This design was run with a modified .lib file in place of the original IHP SG13G2 PDK's. Gate delays, capacitances and power were changed (see the excerpt below), so these are not the results of the original IHP SG13G2. The PDK's .lef, .gds and wire RC files are unchanged.

<file path="src/rtl/toss_pkg.sv">
// Shared types and constants for the coin-toss streak detection blocks.
package toss_pkg;

    typedef enum logic [1:0] {
        IDLE  = 2'd0,
        RUN   = 2'd1,
        CLEAR = 2'd2
    } ctrl_state_t;

    localparam int DEF_NUM_CH  = 4;
    localparam int DEF_RUN_LEN = 3;
    localparam int DEF_CNT_W   = 8;

    // Width of a channel index; never below one bit.
    function automatic int ch_idx_w(input int n);
        if (n > 1) begin
            return $clog2(n);
        end else begin
            return 1;
        end
    endfunction

endpackage

</file>
<file path="src/rtl/rr_arbiter.sv">
// Round-robin arbiter: one-hot grant starting at a rotating pointer.
module rr_arbiter
    import toss_pkg::*;
#(
    parameter int N = DEF_NUM_CH
) (
    input  logic         clock,
    input  logic         reset,
    input  logic         enable,
    input  logic [N-1:0] req,
    output logic [N-1:0] grant
);

    localparam int IW = ch_idx_w(N);

    logic [IW-1:0] ptr_r;
    logic [IW-1:0] ptr_nxt_s;
    logic [IW-1:0] sel_s;
    logic [N-1:0]  grant_s;
    logic          found_s;
    int            sel_v;

    // Scan from the pointer upward with wrap; first requester wins.
    always_comb begin
        grant_s   = '0;
        found_s   = 1'b0;
        ptr_nxt_s = ptr_r;
        sel_v     = 0;
        sel_s     = '0;
        for (int k = 0; k < N; k++) begin
            sel_v = (int'(ptr_r) + k) % N;
            sel_s = IW'(sel_v);
            if (enable && !found_s && req[sel_s]) begin
                grant_s[sel_s] = 1'b1;
                found_s        = 1'b1;
                ptr_nxt_s      = IW'((sel_v + 1) % N);
            end else begin
                found_s = found_s;
            end
        end
    end

    assign grant = grant_s;

    // Pointer only moves when a grant is issued.
    always_ff @(posedge clock or posedge reset) begin
        if (reset) begin
            ptr_r <= '0;
        end else begin
            ptr_r <= ptr_nxt_s;
        end
    end

endmodule

</file>
<file path="src/rtl/toss_stream_scheduler.sv">
// Shared consecutive-heads detector: arbitrates NUM_CH toss sources and keeps
// per-channel run lengths, streak levels and a saturating streak-start count.
module toss_stream_scheduler
    import toss_pkg::*;
#(
    parameter int NUM_CH  = DEF_NUM_CH,
    parameter int RUN_LEN = DEF_RUN_LEN,
    parameter int CNT_W   = DEF_CNT_W
) (
    input  logic                        clock,
    input  logic                        reset,
    input  logic                        cfg_enable,
    input  logic                        cfg_clear,
    input  logic [NUM_CH-1:0]           req_valid,
    input  logic [NUM_CH-1:0]           req_toss,
    output logic [NUM_CH-1:0]           req_ready,
    output logic [NUM_CH-1:0]           det_level,
    output logic                        det_pulse,
    output logic [ch_idx_w(NUM_CH)-1:0] det_ch,
    output logic [CNT_W-1:0]            hit_cnt,
    output logic                        busy
);

    localparam int IW = ch_idx_w(NUM_CH);
    localparam int RW = $clog2(RUN_LEN + 1);

    ctrl_state_t       state_r;
    ctrl_state_t       state_nxt_s;
    logic              arb_en_s;
    logic              clear_s;
    logic [NUM_CH-1:0] grant_s;
    logic [NUM_CH-1:0] accept_s;
    logic [NUM_CH-1:0] start_s;
    logic [NUM_CH-1:0] level_nxt_s;
    logic [IW-1:0]     start_idx_s;
    logic [NUM_CH-1:0] det_level_r;
    logic              det_pulse_r;
    logic [IW-1:0]     det_ch_r;
    logic [CNT_W-1:0]  hit_cnt_r;
    logic              busy_r;

    // Controller state register.
    always_ff @(posedge clock or posedge reset) begin
        if (reset) begin
            state_r <= IDLE;
        end else begin
            state_r <= state_nxt_s;
        end
    end

    // Controller next state; a clear request overrides every state.
    always_comb begin
        state_nxt_s = state_r;
        if (cfg_clear) begin
            state_nxt_s = CLEAR;
        end else begin
            case (state_r)
                IDLE: begin
                    if (cfg_enable) state_nxt_s = RUN;
                    else            state_nxt_s = IDLE;
                end
                RUN: begin
                    if (cfg_enable) state_nxt_s = RUN;
                    else            state_nxt_s = IDLE;
                end
                CLEAR: begin
                    if (cfg_enable) state_nxt_s = RUN;
                    else            state_nxt_s = IDLE;
                end
                default: state_nxt_s = IDLE;
            endcase
        end
    end

    // The clear pulse wins over any same-cycle request.
    assign arb_en_s = (state_r == RUN) && !cfg_clear;
    assign clear_s  = cfg_clear || (state_r == CLEAR);

    rr_arbiter #(
        .N (NUM_CH)
    ) u_arb (
        .clock  (clock),
        .reset  (reset),
        .enable (arb_en_s),
        .req    (req_valid),
        .grant  (grant_s)
    );

    assign req_ready = grant_s;
    assign accept_s  = req_valid & grant_s;

    for (genvar g = 0; g < NUM_CH; g++) begin : g_ch
        logic [RW-1:0] run_r;
        logic [RW-1:0] run_nxt;
        logic          start;

        // Run length update; a head on the last step below RUN_LEN starts a streak.
        always_comb begin
            run_nxt = run_r;
            start   = 1'b0;
            if (clear_s) begin
                run_nxt = '0;
            end else if (accept_s[g]) begin
                if (req_toss[g]) begin
                    if (run_r == RW'(RUN_LEN - 1)) start = 1'b1;
                    else                           start = 1'b0;
                    if (run_r != RW'(RUN_LEN)) run_nxt = run_r + RW'(1);
                    else                       run_nxt = run_r;
                end else begin
                    run_nxt = '0;
                end
            end else begin
                run_nxt = run_r;
            end
        end

        // Per-channel run length storage.
        always_ff @(posedge clock or posedge reset) begin
            if (reset) begin
                run_r <= '0;
            end else begin
                run_r <= run_nxt;
            end
        end

        assign start_s[g]     = start;
        assign level_nxt_s[g] = (run_nxt >= RW'(RUN_LEN));
    end

    // At most one channel is accepted per cycle, so at most one start bit is set.
    always_comb begin
        start_idx_s = '0;
        for (int k = 0; k < NUM_CH; k++) begin
            if (start_s[k]) start_idx_s = IW'(k);
            else            start_idx_s = start_idx_s;
        end
    end

    // Registered detection outputs and saturating streak counter.
    always_ff @(posedge clock or posedge reset) begin
        if (reset) begin
            det_level_r <= '0;
            det_pulse_r <= 1'b0;
            det_ch_r    <= '0;
            hit_cnt_r   <= '0;
            busy_r      <= 1'b0;
        end else begin
            busy_r      <= (state_nxt_s == RUN);
            det_level_r <= level_nxt_s;
            if (clear_s) begin
                det_pulse_r <= 1'b0;
                hit_cnt_r   <= '0;
            end else begin
                det_pulse_r <= |start_s;
                if (|start_s) begin
                    det_ch_r <= start_idx_s;
                    if (hit_cnt_r != {CNT_W{1'b1}}) begin
                        hit_cnt_r <= hit_cnt_r + CNT_W'(1);
                    end
                end
            end
        end
    end

    assign det_level = det_level_r;
    assign det_pulse = det_pulse_r;
    assign det_ch    = det_ch_r;
    assign hit_cnt   = hit_cnt_r;
    assign busy      = busy_r;

endmodule

</file>
<file path="config.mk">
export PLATFORM = ihp-sg13g2
export DESIGN_NAME = toss_stream_scheduler
export DESIGN_NICKNAME = d
export VERILOG_FILES = /design/src/rtl/toss_pkg.sv /design/src/rtl/rr_arbiter.sv /design/src/rtl/toss_stream_scheduler.sv
export SDC_FILE = /design/constraint.sdc
export NUM_CORES = 1
export LEC_CHECK = 0
export BUFFER_PORTS_ARGS = -buffer_cell sg13g2_buf_2
export CORE_MARGIN = 20
export CORE_UTILIZATION = 35
export DETAILED_ROUTE_END_ITERATION = 8
export GPL_ROUTABILITY_DRIVEN = 0
export LIB_FILES = /design/modified/sg13g2_stdcell_typ_1p20V_25C.lib
export PLACE_DENSITY = 0.63
export SLEW_MARGIN = 5
export SYNTH_ARGS = -nofsm -noshare
export SYNTH_HDL_FRONTEND = slang
export SYNTH_SLANG_ARGS = --single-unit
</file>
<file path="constraint.sdc">
create_clock -name clock -period 1.15 [get_ports clock]
set_input_delay 0.115 -clock clock [delete_from_list [all_inputs] [get_ports clock]]
set_output_delay 0.115 -clock clock [all_outputs]
set_load 0.01 [all_outputs]
</file>
<file path="ihp-sg13g2_excerpts/config.mk">
# From ihp-sg13g2/config.mk (excerpt)
# A value set with ?= is a default, which the design's own settings replace.
export DONT_USE_CELLS += \
sg13g2_lgcp_1 \
sg13g2_sighold \
sg13g2_slgcp_1 \
sg13g2_dfrbp_2
export CORE_MARGIN ?= 17.5
export PLACE_DENSITY ?= 0.65
export MIN_ROUTING_LAYER    ?= Metal2
export MAX_ROUTING_LAYER    ?= Metal5
</file>
<file path="ihp-sg13g2_excerpts/tech.lef">
# From ihp-sg13g2/lef/sg13g2_tech.lef (excerpt)
LAYER Metal1
  TYPE ROUTING ;
  DIRECTION HORIZONTAL ;
  PITCH 0.42 ;
  WIDTH 0.16 ;
END Metal1
LAYER Metal2
  TYPE ROUTING ;
  DIRECTION VERTICAL ;
  PITCH 0.48 ;
  WIDTH 0.20 ;
END Metal2
LAYER Metal3
  TYPE ROUTING ;
  DIRECTION HORIZONTAL ;
  PITCH 0.42 ;
  WIDTH 0.20 ;
END Metal3
LAYER Metal4
  TYPE ROUTING ;
  DIRECTION VERTICAL ;
  PITCH 0.48 ;
  WIDTH 0.20 ;
END Metal4
LAYER Metal5
  TYPE ROUTING ;
  DIRECTION HORIZONTAL ;
  PITCH 0.42 ;
  WIDTH 0.20 ;
END Metal5
# From ihp-sg13g2/lef/sg13g2_stdcell.lef (excerpt)
SITE CoreSite
  CLASS CORE ;
  SIZE 0.48 BY 3.78 ;
END CoreSite
</file>
<file path="ihp-sg13g2_excerpts/setRC.tcl">
# From ihp-sg13g2/setRC.tcl (excerpt)
# Resistance in kohm and capacitance in pF, per um of wire. Final timing uses extracted values instead.
set_layer_rc -layer Metal2 -resistance 2.53519E-03 -capacitance 1.69121E-04
set_layer_rc -layer Metal3 -resistance 1.54329E-03 -capacitance 1.82832E-04
set_layer_rc -layer Metal4 -resistance 6.31424E-04 -capacitance 1.66454E-04
set_layer_rc -layer Metal5 -resistance 6.84051E-04 -capacitance 8.57431E-05
set_wire_rc -signal -resistance 2.07259E-03 -capacitance 1.73072E-04
set_wire_rc -clock -resistance 2.48603E-03 -capacitance 1.44812E-04
</file>
<file path="ihp-sg13g2_excerpts/modified/cells.lib">
/* Modified .lib (not the original IHP SG13G2 values) */
/* Excerpt of the modified library that the flow read. It holds, for a selection of cell families,
   the type with the most instances after synthesis of the first run. It also covers part of the
   worst setup path after synthesis of the first run. Some of that path's arcs have their delay
   table, with only the index points near the path's slews and loads. Where several tables fit an
   arc's edges, the slowest sets its delay; tables that set no delay on this path are left out.
   Further tables are examples, with their first few index points only. Everything else is left out.
   */
/* /design/modified/sg13g2_stdcell_typ_1p20V_25C.lib (modified) */
library (sg13g2_stdcell_typ_1p20V_25C) {
  delay_model : table_lookup;
  capacitive_load_unit (1,pf);
  leakage_power_unit : "1pW";
  time_unit : "1ns";
  voltage_unit : "1V";
  nom_voltage : 1.2;
  power_lut_template (POWER_7x7ds1) {
    variable_1 : input_transition_time;
    variable_2 : total_output_net_capacitance;
  }
  lu_table_template (TIMING_DELAY_7x7ds1) {
    variable_1 : input_net_transition;
    variable_2 : total_output_net_capacitance;
  }
  power_lut_template (passive_POWER_7x1ds1) {
    variable_1 : input_transition_time;
  }
  cell (sg13g2_a21o_1) {
    area : 12.7008;
    pin (X) {
      direction : "output";
      function : "((A1*A2)+B1)";
      timing () {
        related_pin : "A2";
        timing_sense : positive_unate;
        timing_type : combinational;
        when : "!B1";
        cell_fall (TIMING_DELAY_7x7ds1) {
          index_1 ("0.0186, 0.0966, 0.174");
          index_2 ("0.001, 0.0234, 0.039");
          values ( \
            "0.0703871, 0.115523, 0.140849", \
            "0.0922628, 0.137859, 0.163142", \
            "0.107487, 0.154047, 0.179537" \
          );
        }
      }
    }
    pin (A1) {
      direction : "input";
      capacitance : 0.00244582;
    }
    pin (A2) {
      direction : "input";
      capacitance : 0.00252661;
    }
    pin (B1) {
      direction : "input";
      capacitance : 0.00236847;
    }
  }
  cell (sg13g2_a21oi_1) {
    area : 9.072;
    cell_leakage_power : 44.646;
    pin (Y) {
      direction : "output";
      function : "!((A1*A2)+B1)";
      internal_power () {
        related_pin : "B1";
        rise_power (POWER_7x7ds1) {
          index_1 ("0.0186, 0.0966, 0.174");
          index_2 ("0.001, 0.0234, 0.039");
          values ( \
            "0.00220478, 0.00264468, 0.0026041", \
            "0.00214634, 0.00240001, 0.00244723", \
            "0.00229774, 0.00232475, 0.00238325" \
          );
        }
      }
    }
    pin (A1) {
      direction : "input";
      capacitance : 0.00271253;
    }
    pin (A2) {
      direction : "input";
      capacitance : 0.00274454;
    }
    pin (B1) {
      direction : "input";
      capacitance : 0.00259046;
    }
  }
  cell (sg13g2_and2_1) {
    area : 9.072;
    cell_leakage_power : 50.9157;
    pin (X) {
      direction : "output";
      function : "(A*B)";
    }
    pin (A) {
      direction : "input";
      capacitance : 0.00264426;
    }
    pin (B) {
      direction : "input";
      capacitance : 0.00263756;
    }
  }
  cell (sg13g2_and3_1) {
    area : 12.7008;
    pin (X) {
      direction : "output";
      function : "(A*B*C)";
      timing () {
        related_pin : "C";
        timing_sense : positive_unate;
        timing_type : combinational;
        cell_fall (TIMING_DELAY_7x7ds1) {
          index_1 ("0.0186, 0.0966, 0.174");
          index_2 ("0.001, 0.0234, 0.039");
          values ( \
            "0.0463136, 0.0856314, 0.109322", \
            "0.0720907, 0.11189, 0.135672", \
            "0.0895602, 0.13028, 0.154117" \
          );
        }
      }
    }
    pin (A) {
      direction : "input";
      capacitance : 0.00263715;
    }
    pin (B) {
      direction : "input";
      capacitance : 0.00261499;
    }
    pin (C) {
      direction : "input";
      capacitance : 0.00262338;
    }
  }
  cell (sg13g2_buf_16) {
    area : 45.36;
    pin (X) {
      direction : "output";
      function : "A";
      timing () {
        related_pin : "A";
        timing_sense : positive_unate;
        timing_type : combinational;
        cell_rise (TIMING_DELAY_7x7ds1) {
          index_1 ("0.0186, 0.0966");
          index_2 ("0.001, 0.3744");
          values ( \
            "0.0341415, 0.0792646", \
            "0.0571021, 0.102953" \
          );
        }
      }
    }
    pin (A) {
      direction : "input";
      capacitance : 0.0167089;
    }
  }
  cell (sg13g2_buf_8) {
    area : 23.5872;
    cell_leakage_power : 457.175;
    pin (X) {
      direction : "output";
      function : "A";
      internal_power () {
        related_pin : "A";
        rise_power (POWER_7x7ds1) {
          index_1 ("0.0186, 0.0966");
          index_2 ("0.001, 0.1872, 0.312");
          values ( \
            "0.0383822, 0.042772, 0.042994", \
            "0.0376262, 0.0406637, 0.041714" \
          );
        }
      }
    }
    pin (A) {
      direction : "input";
      capacitance : 0.00839446;
    }
  }
  cell (sg13g2_dfrbpq_1) {
    area : 48.9888;
    cell_leakage_power : 183.786;
    pin (Q) {
      direction : "output";
      function : "IQ";
      timing () {
        related_pin : "CLK";
        timing_sense : non_unate;
        timing_type : rising_edge;
        cell_rise (TIMING_DELAY_7x7ds1) {
          index_1 ("0.0186, 0.0966");
          index_2 ("0.001, 0.0234");
          values ( \
            "0.140681, 0.1994", \
            "0.174495, 0.233732" \
          );
        }
      }
    }
    pin (CLK) {
      direction : "input";
      capacitance : 0.00307434;
      internal_power () {
        rise_power (passive_POWER_7x1ds1) {
          index_1 ("0.0186, 0.0966, 0.174");
          values ( \
            "0.00950025, 0.00916803, 0.00919073" \
          );
        }
      }
    }
    pin (D) {
      direction : "input";
      capacitance : 0.00157578;
    }
    pin (RESET_B) {
      direction : "input";
      capacitance : 0.00564619;
    }
    ff (IQ,IQN) {
      clear : "RESET_B'";
      clocked_on : "CLK";
      next_state : "D";
    }
  }
  cell (sg13g2_inv_1) {
    area : 5.4432;
    cell_leakage_power : 33.3917;
    pin (Y) {
      direction : "output";
      function : "!(A)";
      timing () {
        related_pin : "A";
        timing_sense : negative_unate;
        timing_type : combinational;
        cell_rise (TIMING_DELAY_7x7ds1) {
          index_1 ("0.0186, 0.0966, 0.174");
          index_2 ("0.001, 0.0234");
          values ( \
            "0.0117219, 0.0483912", \
            "0.022705, 0.072606", \
            "0.0281918, 0.0917871" \
          );
        }
      }
    }
    pin (A) {
      direction : "input";
      capacitance : 0.00275275;
    }
  }
  cell (sg13g2_mux2_1) {
    area : 18.144;
    cell_leakage_power : 105.926;
    pin (X) {
      direction : "output";
      function : "(!S*A0)+(S*A1)";
    }
    pin (A0) {
      direction : "input";
      capacitance : 0.00325324;
    }
    pin (A1) {
      direction : "input";
      capacitance : 0.00337499;
    }
    pin (S) {
      direction : "input";
      capacitance : 0.00590886;
    }
  }
  cell (sg13g2_mux4_1) {
    area : 38.1024;
    pin (X) {
      direction : "output";
      function : "(A0*(!S0*!S1))+(A1*(S0*!S1))+(A2*(!S0*S1))+(A3*(S0*S1))";
      timing () {
        related_pin : "S0";
        timing_sense : negative_unate;
        timing_type : combinational;
        when : "(A2 * !A3 * S1)";
        cell_fall (TIMING_DELAY_7x7ds1) {
          index_1 ("0.0186, 0.0966");
          index_2 ("0.001, 0.0234, 0.039");
          values ( \
            "0.155868, 0.220623, 0.252804", \
            "0.187542, 0.252185, 0.284452" \
          );
        }
      }
    }
    pin (A0) {
      direction : "input";
      capacitance : 0.00325541;
    }
    pin (A1) {
      direction : "input";
      capacitance : 0.0032289;
    }
    pin (A2) {
      direction : "input";
      capacitance : 0.00325383;
    }
    pin (A3) {
      direction : "input";
      capacitance : 0.00332609;
    }
    pin (S0) {
      direction : "input";
      capacitance : 0.00965107;
    }
    pin (S1) {
      direction : "input";
      capacitance : 0.00587112;
    }
  }
  cell (sg13g2_nand2_1) {
    area : 7.2576;
    cell_leakage_power : 31.6858;
    pin (Y) {
      direction : "output";
      function : "!(A*B)";
    }
    pin (A) {
      direction : "input";
      capacitance : 0.00328996;
    }
    pin (B) {
      direction : "input";
      capacitance : 0.00339506;
    }
  }
  cell (sg13g2_nand4_1) {
    area : 10.8864;
    pin (Y) {
      direction : "output";
      function : "!(A*B*C*D)";
      timing () {
        related_pin : "A";
        timing_sense : negative_unate;
        timing_type : combinational;
        cell_fall (TIMING_DELAY_7x7ds1) {
          index_1 ("0.0186, 0.0966");
          index_2 ("0.001, 0.0234");
          values ( \
            "0.0388567, 0.160623", \
            "0.056633, 0.183261" \
          );
        }
      }
    }
    pin (A) {
      direction : "input";
      capacitance : 0.00327297;
    }
    pin (B) {
      direction : "input";
      capacitance : 0.00343179;
    }
    pin (C) {
      direction : "input";
      capacitance : 0.00345314;
    }
    pin (D) {
      direction : "input";
      capacitance : 0.00341925;
    }
  }
  cell (sg13g2_nor2_1) {
    area : 7.2576;
    cell_leakage_power : 39.8033;
    pin (Y) {
      direction : "output";
      function : "!(A+B)";
    }
    pin (A) {
      direction : "input";
      capacitance : 0.00367922;
    }
    pin (B) {
      direction : "input";
      capacitance : 0.00353206;
    }
  }
  cell (sg13g2_nor3_2) {
    area : 16.3296;
    pin (Y) {
      direction : "output";
      function : "!(A+B+C)";
      timing () {
        related_pin : "C";
        timing_sense : negative_unate;
        timing_type : combinational;
        cell_rise (TIMING_DELAY_7x7ds1) {
          index_1 ("0.0186, 0.0966, 0.174");
          index_2 ("0.001, 0.0468, 0.078");
          values ( \
            "0.0324085, 0.177468, 0.273531", \
            "0.0486692, 0.197987, 0.294552", \
            "0.0586538, 0.219414, 0.315939" \
          );
        }
      }
    }
    pin (A) {
      direction : "input";
      capacitance : 0.00696922;
    }
    pin (B) {
      direction : "input";
      capacitance : 0.00695968;
    }
    pin (C) {
      direction : "input";
      capacitance : 0.00674194;
    }
  }
  cell (sg13g2_o21ai_1) {
    area : 9.072;
    cell_leakage_power : 65.8528;
    pin (Y) {
      direction : "output";
      function : "!((A1+A2)*B1)";
      timing () {
        related_pin : "A1";
        timing_sense : negative_unate;
        timing_type : combinational;
        cell_rise (TIMING_DELAY_7x7ds1) {
          index_1 ("0.0186, 0.0966");
          index_2 ("0.001, 0.0234");
          values ( \
            "0.0534732, 0.178902", \
            "0.0762786, 0.204826" \
          );
        }
      }
    }
    pin (A1) {
      direction : "input";
      capacitance : 0.00360756;
    }
    pin (A2) {
      direction : "input";
      capacitance : 0.00357444;
    }
    pin (B1) {
      direction : "input";
      capacitance : 0.0034343;
    }
  }
  cell (sg13g2_or3_1) {
    area : 12.7008;
    cell_leakage_power : 86.5653;
    pin (X) {
      direction : "output";
      function : "(A+B+C)";
      timing () {
        related_pin : "A";
        timing_sense : positive_unate;
        timing_type : combinational;
        cell_rise (TIMING_DELAY_7x7ds1) {
          index_1 ("0.0186, 0.0966");
          index_2 ("0.001, 0.0234");
          values ( \
            "0.0600375, 0.122943", \
            "0.0980611, 0.161334" \
          );
        }
      }
    }
    pin (A) {
      direction : "input";
      capacitance : 0.00230886;
    }
    pin (B) {
      direction : "input";
      capacitance : 0.00224959;
    }
    pin (C) {
      direction : "input";
      capacitance : 0.00213874;
    }
  }
  cell (sg13g2_xor2_1) {
    area : 14.5152;
    cell_leakage_power : 123.827;
    pin (X) {
      direction : "output";
      function : "(A^B)";
      timing () {
        related_pin : "A";
        timing_sense : non_unate;
        timing_type : combinational;
        cell_rise (TIMING_DELAY_7x7ds1) {
          index_1 ("0.0186, 0.0966");
          index_2 ("0.001, 0.0234, 0.039");
          values ( \
            "0.04933, 0.16016, 0.236068", \
            "0.0733653, 0.187964, 0.264119" \
          );
        }
      }
    }
    pin (A) {
      direction : "input";
      capacitance : 0.00505584;
    }
    pin (B) {
      direction : "input";
      capacitance : 0.00451934;
    }
  }
}
</file>
# results with the modified .lib
# Word-level counts from Yosys, hierarchy flattened
# Cells that the tools add are included.
# classes
add_sub_neg,11
n_mul,0
div_mod_pow,0
order_cmp,12
eq_ne,12
shifts,0
n_mux,69
n_bitwise,5
n_reduce_logical,25
# op_table
cell,count
$mux W2,24
$mux W1,30
$mux W8,3
$mux W4,4
$logic_and A1 B1 Y1,12
$lt A2 B3 Y1 const B,4
$or A4 B4 Y4,3
$add A2 B1 Y2 const B,5
$add A2 B2 Y2 const B,5
$eq A2 B2 Y1 const B,5
$add A8 B1 Y8 const B,1
$bmux W1 S2,4
$demux W1 S2,4
$ge A2 B1 Y1 const B,4
$ge A2 B2 Y1 const B,4
$ne A2 B2 Y1 const B,4
$ne A8 B8 Y1 const B,1
$and A4 B4 Y4,1
$eq A2 B1 Y1 const B,2
$logic_not A1 Y1,4
$reduce_and A2 Y1,2
$reduce_bool A2 Y1,2
$reduce_bool A4 Y1,1
$reduce_or A4 Y1,1
other kinds (4),4
# word_totals
ff_bits,28
latchBits,0
ramBits,0
rom_bits,0
in_bits,12
out_inout_bits,20
elab_cells,145
mem_count,0

# Depth between registers and ports, before layout
# Gate-level depths: netlist of the first run.
# depth
word_depth,22
ltp_mapped,9
mapped_depth_nobuf,6

# Modules after synthesis
# A second synthesis of the first run with hierarchy kept.
# hier_totals
cells_unflattened,215
area_unflattened_um2,3360.1
# modules_own_cells
module,n_inst,cells_per_inst,area_per_inst_um2,seq_area_each_um2
toss_stream_scheduler,1,142,2295.2,1224.7
rr_arbiter,1,73,1064.9,98.0

# Worst setup path after synthesis of the first run
# OpenSTA, ideal clock, no wires.
# synth_timing
path_type,register -> register
from,reg u_arb.ptr_r[1]
to,reg hit_cnt_r[6] (netlist: hit_cnt[6])
setup_time_ps,105
t_arrival_ps,822
t_required_ps,1045
path_slack_ps,223
path_stages_with_launch,9
path_buffers,2
period_less_slack_ps,927
cell_sequence,dfrbpq_1 > buf_16 > mux4_1 > nor3_2 > nand4_1 > and3_1 > buf_4 > a21o_1 > a21o_1
# synth_between
elab_chain_len,22
# synth_rtl
element,line_no,text
start: declaration,rr_arbiter.sv:16,logic [IW-1:0] ptr_r;
start signal: assignment,rr_arbiter.sv:50,ptr_r <= ptr_nxt_s;
"parallel branches: the longest is 15 deep, another holds $lt A2 B3 Y1",n/a,
$mux W4 (*),rr_arbiter.sv:33,if (enable && !found_s && req[sel_s]) begin
$and A4 B4 Y4 (*),toss_stream_scheduler.sv:90,assign accept_s = req_valid & grant_s;
$mux W1,toss_stream_scheduler.sv:103,end else if (accept_s[g]) begin
$mux W1,toss_stream_scheduler.sv:101,if (clear_s) begin
$reduce_or A4 Y1 (*),toss_stream_scheduler.sv:155,if (|start_s) begin
$reduce_bool A2 Y1 (no source line) (*),n/a,
$reduce_and A2 Y1 (no source line) (*),n/a,
end signal: assignment,toss_stream_scheduler.sv:158,hit_cnt_r <= hit_cnt_r + CNT_W'(1);
end: declaration,toss_stream_scheduler.sv:39,logic [CNT_W-1:0] hit_cnt_r;
# Mark *: on every way between the ends. The select of a mux whose other input is x is not followed.
# A chain may end at the register's enable or synchronous reset.

# Worst setup path after layout of the first run
# layout_timing
from,reg u_arb.ptr_r[1]
to,reg hit_cnt_r[3] (netlist: hit_cnt[3])
# The elaborated chain is that of the path after synthesis.

# Use of the excerpt's cells after synthesis of the first run
# synth_cells_by_type
lib_cell,count,total_area_um2
dfrbpq_1,27,1322.7
a21oi_1,20,181.4
inv_1,18,98.0
nand2_1,16,116.1
o21ai_1,14,127.0
nor2_1,12,87.1
and2_1,9,81.6
a21o_1,7,88.9
buf_8,6,141.5
and3_1,6,76.2
mux2_1,4,72.6
nand4_1,4,43.5
mux4_1,2,76.2
nor3_2,2,32.7
xor2_1,2,29.0
or3_1,2,25.4
buf_16,1,45.4
types not in the excerpt (21),61,649.4
total,213,3294.8

# Cell delays on the worst setup path before layout of the first run
# OpenSTA, ideal clock, no wires.
# synth_launch
path_type,register -> register
launch_clk_at_ns,0.0000
# synth_arcs
lib_cell,arc,edges,input_transition_ns,fanout,load_pF,arc_delay_ns,out_arrival_ns
dfrbpq_1,CLK -> Q,rise -> rise,0.0000,1,0.0170,0.1744,0.1744
buf_16,A -> X,rise -> rise,0.0707,6,0.0400,0.0542,0.2287
mux4_1,S0 -> X,rise -> fall,0.0160,1,0.0065,0.1708,0.3995
nor3_2,C -> Y,fall -> rise,0.0395,4,0.0123,0.0727,0.4722
nand4_1,A -> Y,rise -> fall,0.0810,2,0.0058,0.0802,0.5524
and3_1,C -> X,fall -> fall,0.0739,2,0.0060,0.0734,0.6258
buf_4,A -> X,fall -> fall,0.0216,10,0.0272,0.0500,0.6759
a21o_1,A2 -> X,fall -> fall,0.0216,1,0.0025,0.0742,0.7501
a21o_1,A2 -> X,fall -> fall,0.0187,1,0.0016,0.0716,0.8217
# synth_path_end
t_arrival_ns,0.8217
t_required_ns,1.0452
path_slack_ns,0.2234

# results with the modified .lib
==> results of run 1 <==
-- area by class of cell --
class                           instances  share of cell area (%)
Multi-Input combinational cell        154                    45.6
Sequential cell                        27                    37.1
Inverter                               20                    3.26
Clock buffer                            6                    2.44
Timing Repair Buffer                   49                    11.6
-- flip-flops by register name (all words and copies together) (netlist names) --
register and cells:
u_arb.ptr_r 2, det_pulse 1, hit_cnt 8, det_ch 2
det_level 4, state_r 2, g_ch.run_r 8
-- stage by stage --
stage | setup WS, ps | power [W] | hold slack, ps | util [%] | cell area (um^2)
floorplan | 223 | 0.00173 | 144 | - | 3290
global placement | 132 | 0.00170 | 214 | 39.7 | 3480
detailed placement | 94.9 | 0.00170 | 214 | 39.7 | 3480
CTS | 102 | 0.00212 | 87.7 | 40.7 | 3560
global route | 18.9 | 0.00220 | 87.4 | 40.7 | 3560
finish | 88.1 | 0.00210 | 94.1 | 40.7 | 3560
-- worst max-delay path, cell delays in order (launching register included) --
cell             delay (ps)
sg13g2_dfrbpq_1         250
sg13g2_mux4_1           220
sg13g2_nor3_2            90
sg13g2_nand4_1           90
sg13g2_and3_1           100
sg13g2_buf_1             80
sg13g2_a21oi_1           60
sg13g2_a221oi_1          50
-- cells by family (layout without fill, tap and decap cells) --
group / after synthesis / in the layout / synth area share, %
AO/OA/AOI/OAI: 53 / 53 / 17.0
XOR/XNOR: 3 / 3 / 1.32
buffers and inverters: 32 / 75 / 10.6
flip-flops: 27 / 27 / 40.1
multiplexers: 6 / 6 / 4.52
AND/OR/NAND/NOR: 92 / 92 / 26.4
-- synthesized netlist by cell type, drive strengths merged --
library cell   n
dfrbpq        27
a21oi         21
inv           20
nand2         18
o21ai         14
nor2          13
buf           12
nor3          11
and2           9
a221oi         8
nand2b         8
a21o           7
nand3          7
nor2b          7
and3           6
mux2           4
nand4          4
a22oi          3
and4           3
or3            3
mux4           2
xor2           2
nand3b         1
nor4           1
or2            1
xnor2          1
-- worst paths after layout --
| check | slack [ps] | to | cells after the start |
|---|---|---|---|
| setup / recovery | 90 | hit_cnt[3] | 7 |
| hold / removal | 90 | state_r[1] | 1 |
| setup reg to reg | 90 | hit_cnt[3] | 7 |
| hold reg to reg | 220 | det_level[1] | 2 |
| max in group asynchronous | 730 | u_arb.ptr_r[0] | 3 |
| min in group asynchronous | 230 | det_ch[0] | 2 |
-- layer usage --
layer   vias to the layer above  part of all wire (%)  global-route usage (%)  routed length, um
Metal5                        -                     0                       0                  0
Metal3                       25                    45                    7.37               2790
Metal4                        0                   1.9                       0                120
Metal2                      703                    53                    11.4               3280
Metal1                      854                     -                       -                  -
-- where the power goes --
part | switching (W) | internal, W | total [W]
combinational | 0.000260 | 0.000249 | 0.000509
sequential | 0.0000482 | 0.00114 | 0.00119
clock | 0.000206 | 0.000201 | 0.000407
==> impl_metrics.tcl, run 1 <==
set metrics [dict create \
    starting_drt_drc_count 75 \
    cts_tree "built" \
    drv.max_cap_violation_count 0 \
    grt.overflow.total 0 \
    syn-num-nets 225 \
    slew_headroom_pct 90.6 \
    cts-htree-levels 2 \
    crit_required_ps 1160 \
    synth_area_per_cell_um2 15.5 \
    synth-seq-area-share_pct 40.1 \
    slew_at_the_pin_closest_to_its_max_slew_limit_ps 235 \
    final_period_utilization_pct 92.3 \
    die_outline_area_mm2 0.0188 \
    synth.top_cells.by_area "sg13g2_dfrbpq_1 (40%), sg13g2_a21oi_1 (5.5%), sg13g2_buf_8 (4.3%), sg13g2_o21ai_1 (3.9%), sg13g2_a221oi_1 (3.5%)" \
    total_of_hold_buffers_inserted_after_clock_tree_synthesis 0 \
    drive_above_1_share_pct 19.1 \
    worst-setup-path-type "reg -> reg" \
    dpl.cell_count 250 \
    clk_pin_slew_ps 30 \
    min-delay-path-class "in -> reg" \
    worst_r2r_src "u_arb.ptr_r[1]" \
    root_buffer "sg13g2_buf_4" \
    first_global_vias 1643 \
    clock.fmax_ghz 0.942 \
    placement_rows 24 \
    cts.repair.resized 0 \
    firstDrtPassIters 4 \
    tns_ps 0 \
    taps 0 \
    syn_inst 213 \
    yosys.area.top_type_share_pct 40.1 \
    synth_largest_area_cell "sg13g2_dfrbpq_1" \
    clk_path_buf_depth 2 \
    place_hpwl_um 4930 \
    pwr_cell_area_mw_per_mm2 590 \
    cts_setup_buffers 0 \
    cts_made_buffers 5 \
    worst-endpoint-arrival_ps 1070 \
    result_of_the_run "complete, no violations" \
    routed_wl_um 6190 \
    timing.final.hold_violations 0 \
    grt_use_total_pct 4.57 \
    grt_pass1_wl_um 10100 \
    fillers 567 \
    initial_utilization_pct 37.6 \
    cts_num_sinks 27 \
    grt_start_max_net_pins 9 \
    crit_path_end_kind "flop" \
    clk_latency_ps 120 \
    drt_drc_violations_left 0 \
    worst-path-max-fanout 7 \
    post_synth_instance_area_mm2 0.00329 \
    ioPinCount 32 \
    die_height_um 137 \
    most_common_library_cell_in_the_layout_ignoring_fill_and_taps "sg13g2_buf_2" \
    finalNetCount 269 \
    fanout_violations 0 \
    layout.cells.most_common_list "sg13g2_buf_2 (32), sg13g2_dfrbpq_1 (27), sg13g2_a21oi_1 (20), sg13g2_inv_1 (18), sg13g2_buf_1 (17)" \
    final-setup-viol-count 0 \
    vias 1582 \
    antenna_found_initial 0 \
    rsz0062_at_grt "no" \
    detail_route.wl_per_cell_um 24.2 \
    ff_latch_area_mm2 0.00132 \
    antenna_violating_nets_left 0 \
    start_kind "flop" \
    final-instance-count-excl-fill 256 \
    syn_to_final_growth_pct 8.15 \
    timing.final.max_slew_violations 0 \
    detail_route.vias_per_cell 6.18 \
    leakage_nw 172 \
    ir_drop_mv 5.81 \
    fp.coreArea_mm2 0.00875 \
    postSynthRegisterBits 27 \
    final_period_minus_worst_setup_slack_ps 1060 \
    area_of_the_multi_input_gates_mm2 0.00162 \
    worst_setup_path_startpoint "u_arb.ptr_r[1]" \
    skew_ps 2.93 \
    synth.yosys.warnings 1 \
    port_buffers 31 \
    antenna_cells 0 \
    holdCritStartpoint "cfg_clear" \
    die-width_um 137 \
    synth.lib_cells_used.distinct 38 \
]
Note: power is estimated with default switching activity, not from simulation.
==> inputs of run 2 (changes only) <==
--- a/config.mk
+++ b/config.mk
@@ -7,11 +7,11 @@
 export LEC_CHECK = 0
 export BUFFER_PORTS_ARGS = -buffer_cell sg13g2_buf_2
 export CORE_MARGIN = 20
-export CORE_UTILIZATION = 35
+export CORE_UTILIZATION = 57
 export DETAILED_ROUTE_END_ITERATION = 8
 export GPL_ROUTABILITY_DRIVEN = 0
 export LIB_FILES = /design/modified/sg13g2_stdcell_typ_1p20V_25C.lib
-export PLACE_DENSITY = 0.63
+export PLACE_DENSITY = 0.9
 export SLEW_MARGIN = 5
 export SYNTH_ARGS = -nofsm -noshare
 export SYNTH_HDL_FRONTEND = slang
==> constraint.sdc (replaced) <==
create_clock -name clock -period 1.01 [get_ports clock]
set_input_delay 0.101 -clock clock [delete_from_list [all_inputs] [get_ports clock]]
set_output_delay 0.101 -clock clock [all_outputs]
set_load 0.01 [all_outputs]
# results with the modified .lib
==> impl_metrics.tcl, run 2 (synthesis results as in run 1) <==
set metrics [dict create \
    ioPinCount 32 \
    place_hpwl_um 5030 \
    power_frac_seq_pct 55.2 \
    routed_wl_um 6400 \
    cts_made_buffers 5 \
    wl_metal3_um 2590 \
    crit_path_end_kind "flop" \
    rsz0062_at_grt "no" \
    layout.cells.most_common_list "sg13g2_buf_2 (34), sg13g2_dfrbpq_1 (25), sg13g2_buf_1 (24), sg13g2_a21oi_1 (20), sg13g2_inv_1 (18)" \
    skew_ps 5.65 \
    clk_path_buf_depth 2 \
    crit_path_cell_trace "mux4_1, nor3_2, nand4_1, and3_2, buf_1, a21o_1, a21o_1" \
    drv.max_cap_violation_count 0 \
    pwr_cell_area_mw_per_mm2 666 \
    cts-htree-levels 2 \
    timing.final.hold_violations 0 \
    crit_required_ps 1030 \
    die_height_um 116 \
    ir_drop_mv 8.57 \
    placed_area_mm2 0.00354 \
    grt_use_total_pct 6.62 \
    clock.fmax_ghz 1.02 \
    port_buffers 31 \
    worst-setup-path-type "reg -> reg" \
    category_of_cells_accounting_for_the_largest_share_of_critical_path_delay "simple AND/OR/NAND/NOR gates" \
    p_int_w 0.00185 \
    cts_num_sinks 27 \
    final_period_minus_worst_setup_slack_ps 981 \
    area_of_the_multi_input_gates_mm2 0.00163 \
    firstDrtPassIters 4 \
    crit_slowest_cell "sg13g2_dfrbpq_2" \
    final-instance-count-excl-fill 267 \
    power.switching_w 0.000597 \
    drt_drc_violations_left 0 \
    die_outline_area_mm2 0.0135 \
    cp_num_cells 7 \
    clk_latency_ps 120 \
    die-width_um 116 \
    grt_start_max_net_pins 9 \
    placement_rows 19 \
    clk_pin_slew_ps 30 \
    start_kind "flop" \
    ff_latch_area_mm2 0.00133 \
    route.metal4.wl_um 285 \
    share_of_total_power_in_the_clock_network_pct 19.2 \
    starting_drt_drc_count 166 \
    min-delay-path-class "in -> reg" \
    critical_path.n_buffers_inverters 1 \
    leakage_nw 65.1 \
    p_comb_share_pct 25.6 \
    first_global_vias 1675 \
    detail_route.wl_per_cell_um 24.0 \
    critical-path-max-stage-delay_ps 190 \
    worstRegToRegCells 7 \
    antenna_found_initial 0 \
    cts_tree "built" \
    worst-endpoint-arrival_ps 1000 \
    switching_share_pct 24.4 \
    root_buffer "sg13g2_buf_4" \
    critical-path-top-cell-by-count "sg13g2_a21o_1" \
    antenna_violating_nets_left 0 \
    fillers 285 \
    detail_route.vias_per_cell 6.49 \
    total_of_hold_buffers_inserted_after_clock_tree_synthesis 0 \
    tns_ps 0 \
    fp.coreArea_mm2 0.00545 \
    final_period_utilization_pct 97.1 \
    result_of_the_run "complete, no violations" \
    most_common_library_cell_in_the_layout_ignoring_fill_and_taps "sg13g2_buf_2" \
    whs_path_depth 1 \
    drive_above_1_share_pct 21.3 \
    dpl.cell_count 259 \
    grt_pass1_wl_um 10400 \
    worst-path-max-fanout 4 \
    fanout_violations 0 \
    slew_headroom_pct 93.0 \
    finalNetCount 280 \
    antenna_cells 0 \
    final-setup-viol-count 0 \
    timing.final.max_slew_violations 0 \
    layout.cell_area.non_filler_mm2 0.00368 \
    grt.overflow.total 0 \
    wirelength_metal2_um 3530 \
    taps 0 \
    syn_to_final_growth_pct 11.6 \
    vias 1732 \
    initial_utilization_pct 60.5 \
    slew_at_the_pin_closest_to_its_max_slew_limit_ps 175 \
]
==> run 2: changes by cell type in the layout (fill, tap and decap cells not counted), moves of 2 or more <==
cell / change
sg13g2_buf_1: +7
sg13g2_dfrbpq_2: +2
sg13g2_buf_2: +2
sg13g2_dfrbpq_1: -2
==> run 2: power groups by stage <==
stage	Sequential, W	Clock (W)	Combinational (W)
final	0.00135	0.000470	0.000628
after global routing	0.00136	0.000507	0.000682
after CTS	0.00135	0.000477	0.000598
after detailed placement	0.00136	0	0.000597
after global placement	0.00135	0	0.000585
after floorplan	0.00134	0	0.000627
==> run 2: through the flow <==
step	setup slack, ps	utilization (%)	total power [W]	hold slack, ps
2_1_floorplan	83.4	-	0.00197	130
3_3_place_gp	44.5	65.1	0.00194	199
3_5_place_dp	22.3	65.1	0.00195	200
6_report	29.5	67.5	0.00245	77.6
4_1_cts	0.455	66.7	0.00242	76.0
5_1_grt	1.32	67.5	0.00255	74.9
==> run 2: cell type report <==
type / count / area share, %
Sequential cell: 27 / 36.1
Clock buffer: 6 / 2.37
Inverter: 20 / 3.16
Multi-Input combinational cell: 154 / 44.2
Timing Repair Buffer: 60 / 14.2
==> run 2: final timing paths <==
kind,start,end,slack (ps)
setup / recovery,u_arb.ptr_r[1],hit_cnt[6],30
hold / removal,cfg_clear,state_r[1],80
setup reg to reg,u_arb.ptr_r[1],hit_cnt[6],30
hold reg to reg,g_ch[1].run_r[1],det_level[1],230
max in group asynchronous,reset,u_arb.ptr_r[1],600
min in group asynchronous,reset,hit_cnt[5],170
==> run 2: worst reg2reg max path, stage by stage, from the launching register on <==
cell	delay, ps
sg13g2_dfrbpq_2	190
sg13g2_mux4_1	190
sg13g2_nor3_2	70
sg13g2_nand4_1	130
sg13g2_and3_2	100
sg13g2_buf_1	50
sg13g2_a21o_1	80
sg13g2_a21o_1	70
==> run 2: what timing repair did <==
item                       in CTS  in global routing
setup buffers                   0                  2
setup endpoints to repair       0                 14
resized for setup               0                  7
==> run 2: routing by layer <==
metal	vias up	GRT usage (%)	part of all wire, %
Metal3	58	8.93	40
Metal5	-	0	0
Metal4	0	0	4.5
Metal2	797	18.8	55
Metal1	877	-	-
==> inputs of run 3 (changes only) <==
--- a/config.mk
+++ b/config.mk
@@ -12,6 +12,7 @@
 export GPL_ROUTABILITY_DRIVEN = 0
 export LIB_FILES = /design/modified/sg13g2_stdcell_typ_1p20V_25C.lib
 export PLACE_DENSITY = 0.9
+export SETUP_SLACK_MARGIN = 0.2
 export SLEW_MARGIN = 5
 export SYNTH_ARGS = -nofsm -noshare
 export SYNTH_HDL_FRONTEND = slang
# results with the modified .lib
==> impl_metrics.tcl, run 3 (synthesis results as in run 1) <==
set metrics [dict create \
    result_of_the_run "complete, no violations" \
    clock.fmax_ghz 1.02 \
    holdCritStartpoint "cfg_enable" \
    ir_drop_mv 7.71 \
    grt_pass1_wl_um 10900 \
    whs_path_depth 3 \
    drive_above_1_share_pct 28.4 \
    pwr_cell_area_mw_per_mm2 649 \
    place_hpwl_um 4940 \
    crit_path_end_kind "flop" \
    worst-endpoint-arrival_ps 970 \
    grt_start_max_net_pins 9 \
    final_core_utilization_pct 74.3 \
    final_period_minus_worst_setup_slack_ps 979 \
    critical-path-max-stage-delay_ps 190 \
    routed_wl_um 7510 \
    slew_headroom_pct 93.3 \
    drt_drc_violations_left 0 \
    ioPinCount 32 \
    timing.final.hold_violations 0 \
    timing.final.max_slew_violations 0 \
    die_outline_area_mm2 0.0135 \
    crit_required_ps 1010 \
    antenna_violating_nets_left 0 \
    start_kind "flop" \
    worstRegToRegCells 8 \
    drv.max_cap_violation_count 0 \
    placement_rows 19 \
    final_period_utilization_pct 96.9 \
    switching_share_pct 25.5 \
    die-width_um 116 \
    taps 0 \
    worst_r2r_src "u_arb.ptr_r[1]" \
    clk_latency_ps 120 \
    rsz0062_at_grt "yes" \
    cts_num_sinks 27 \
    first_global_vias 1683 \
    die_height_um 116 \
    firstDrtPassIters 4 \
    antenna_cells 0 \
    clk_path_buf_depth 2 \
    grt.overflow.total 0 \
    fp.coreArea_mm2 0.00545 \
    endpoint_of_the_most_critical_register_to_register_path "hit_cnt[1]" \
    slew_at_the_pin_closest_to_its_max_slew_limit_ps 167 \
    starting_drt_drc_count 136 \
    min-delay-path-class "in -> reg" \
    final-setup-viol-count 0 \
    finalNetCount 307 \
    worst-setup-path-type "reg -> reg" \
    total_of_hold_buffers_inserted_after_clock_tree_synthesis 0 \
    antenna_found_initial 0 \
    syn_to_final_growth_pct 22.7 \
    worst-path-max-fanout 7 \
    vias 1960 \
    clk_pin_slew_ps 30 \
    cts_made_buffers 5 \
    skew_ps 6.25 \
    crit_slowest_cell "sg13g2_dfrbpq_2" \
    detail_route.wl_per_cell_um 25.4 \
    fanout_violations 0 \
    worst-r2r-setup-slack_ps 30 \
    p_comb_share_pct 29.4 \
    initial_utilization_pct 60.5 \
    cts_tree "built" \
    total_power_w 0.00262 \
    leakage_nw 60.9 \
    root_buffer "sg13g2_buf_4" \
    port_buffers 31 \
    share_of_total_power_in_the_clock_network_pct 19.2 \
    cts-htree-levels 2 \
    power_frac_seq_pct 51.4 \
    power.switching_w 0.000669 \
    timing.hold.worst_endpoint "state_r[0]" \
    critical-path-top-cell-by-count "sg13g2_buf_2" \
    layout.cells.most_common_list "sg13g2_buf_1 (41), sg13g2_buf_2 (41), sg13g2_dfrbpq_1 (25), sg13g2_inv_1 (17), sg13g2_a21oi_1 (16)" \
    p_int_w 0.00195 \
    detail_route.vias_per_cell 6.62 \
    crit_path_cell_trace "buf_2, inv_4, mux4_1, nand4_1, and3_2, buf_2, a21oi_1, a221oi_1" \
    grt_use_total_pct 7.07 \
]
run 3: cell types whose count changed in the layout (fill, tap and decap cells not counted), sizes merged:
cell,before,now
buf,66,95
run 3: timing repair:
| action | 4_1_cts | 5_1_grt |
|---|---|---|
| gates resized for setup | 16 | 23 |
| endpoints found under the setup margin | 26 | 26 |
| setup buffers | 15 | 16 |
| pin swaps | 10 | 20 |
run 3: power by group through the flow:
stage                     clock, W  combinational [W]  sequential [W]
after global routing      0.000548           0.000818         0.00135
after global placement           0           0.000581         0.00136
final                     0.000503           0.000772         0.00135
after floorplan                  0           0.000628         0.00134
after CTS                 0.000510           0.000664         0.00134
after detailed placement         0           0.000598         0.00137
run 3: metal layers:
layer,wire [um],part of all wire [%],vias up,track usage [%]
Metal5,0,0,-,0
Metal3,2840,38,147,9.53
Metal2,3750,50,876,20.1
Metal1,-,-,937,-
Metal4,919,12,0,0
run 3: layout make-up:
class                           count  area (um^2)
Fill cell                         226         1400
Multi-Input combinational cell    154         1680
Timing Repair Buffer               87          811
Clock buffer                        8          102
Sequential cell                    27         1330
Inverter                           20          122
run 3: worst max-delay path by stage:
stage,slack (ps),cells after the start,end,startpoint
CTS,70,7,hit_cnt[5],u_arb.ptr_r[1]
finish,30,8,hit_cnt[1],u_arb.ptr_r[1]
global placement,60,7,hit_cnt[3],u_arb.ptr_r[1]
detailed placement,8,7,hit_cnt[5],u_arb.ptr_r[1]
global route,-40,7,hit_cnt[1],u_arb.ptr_r[1]
floorplan,90,8,hit_cnt[6],u_arb.ptr_r[1]
run 3: worst max-delay path: cells and delay by family (launching register included):
kind,cells,cell delay [ps]
simple gates,2,160
compound gates,2,180
mux,1,180
buf+inv,3,140
flops,1,190
run 3: per-stage QoR:
step                TNS (ps)  area (um^2)  instances  worst slack [ps]  hold slack (ps)
floorplan                  0         3310        213              93.2              130
global placement           0         3530        257              55.1              199
detailed placement         0         3530        257              8.01              201
CTS                        0         3810        280              71.4             74.9
global route           -41.4         4040        296             -35.6             76.9
finish                     0         4040        296              31.1             82.0
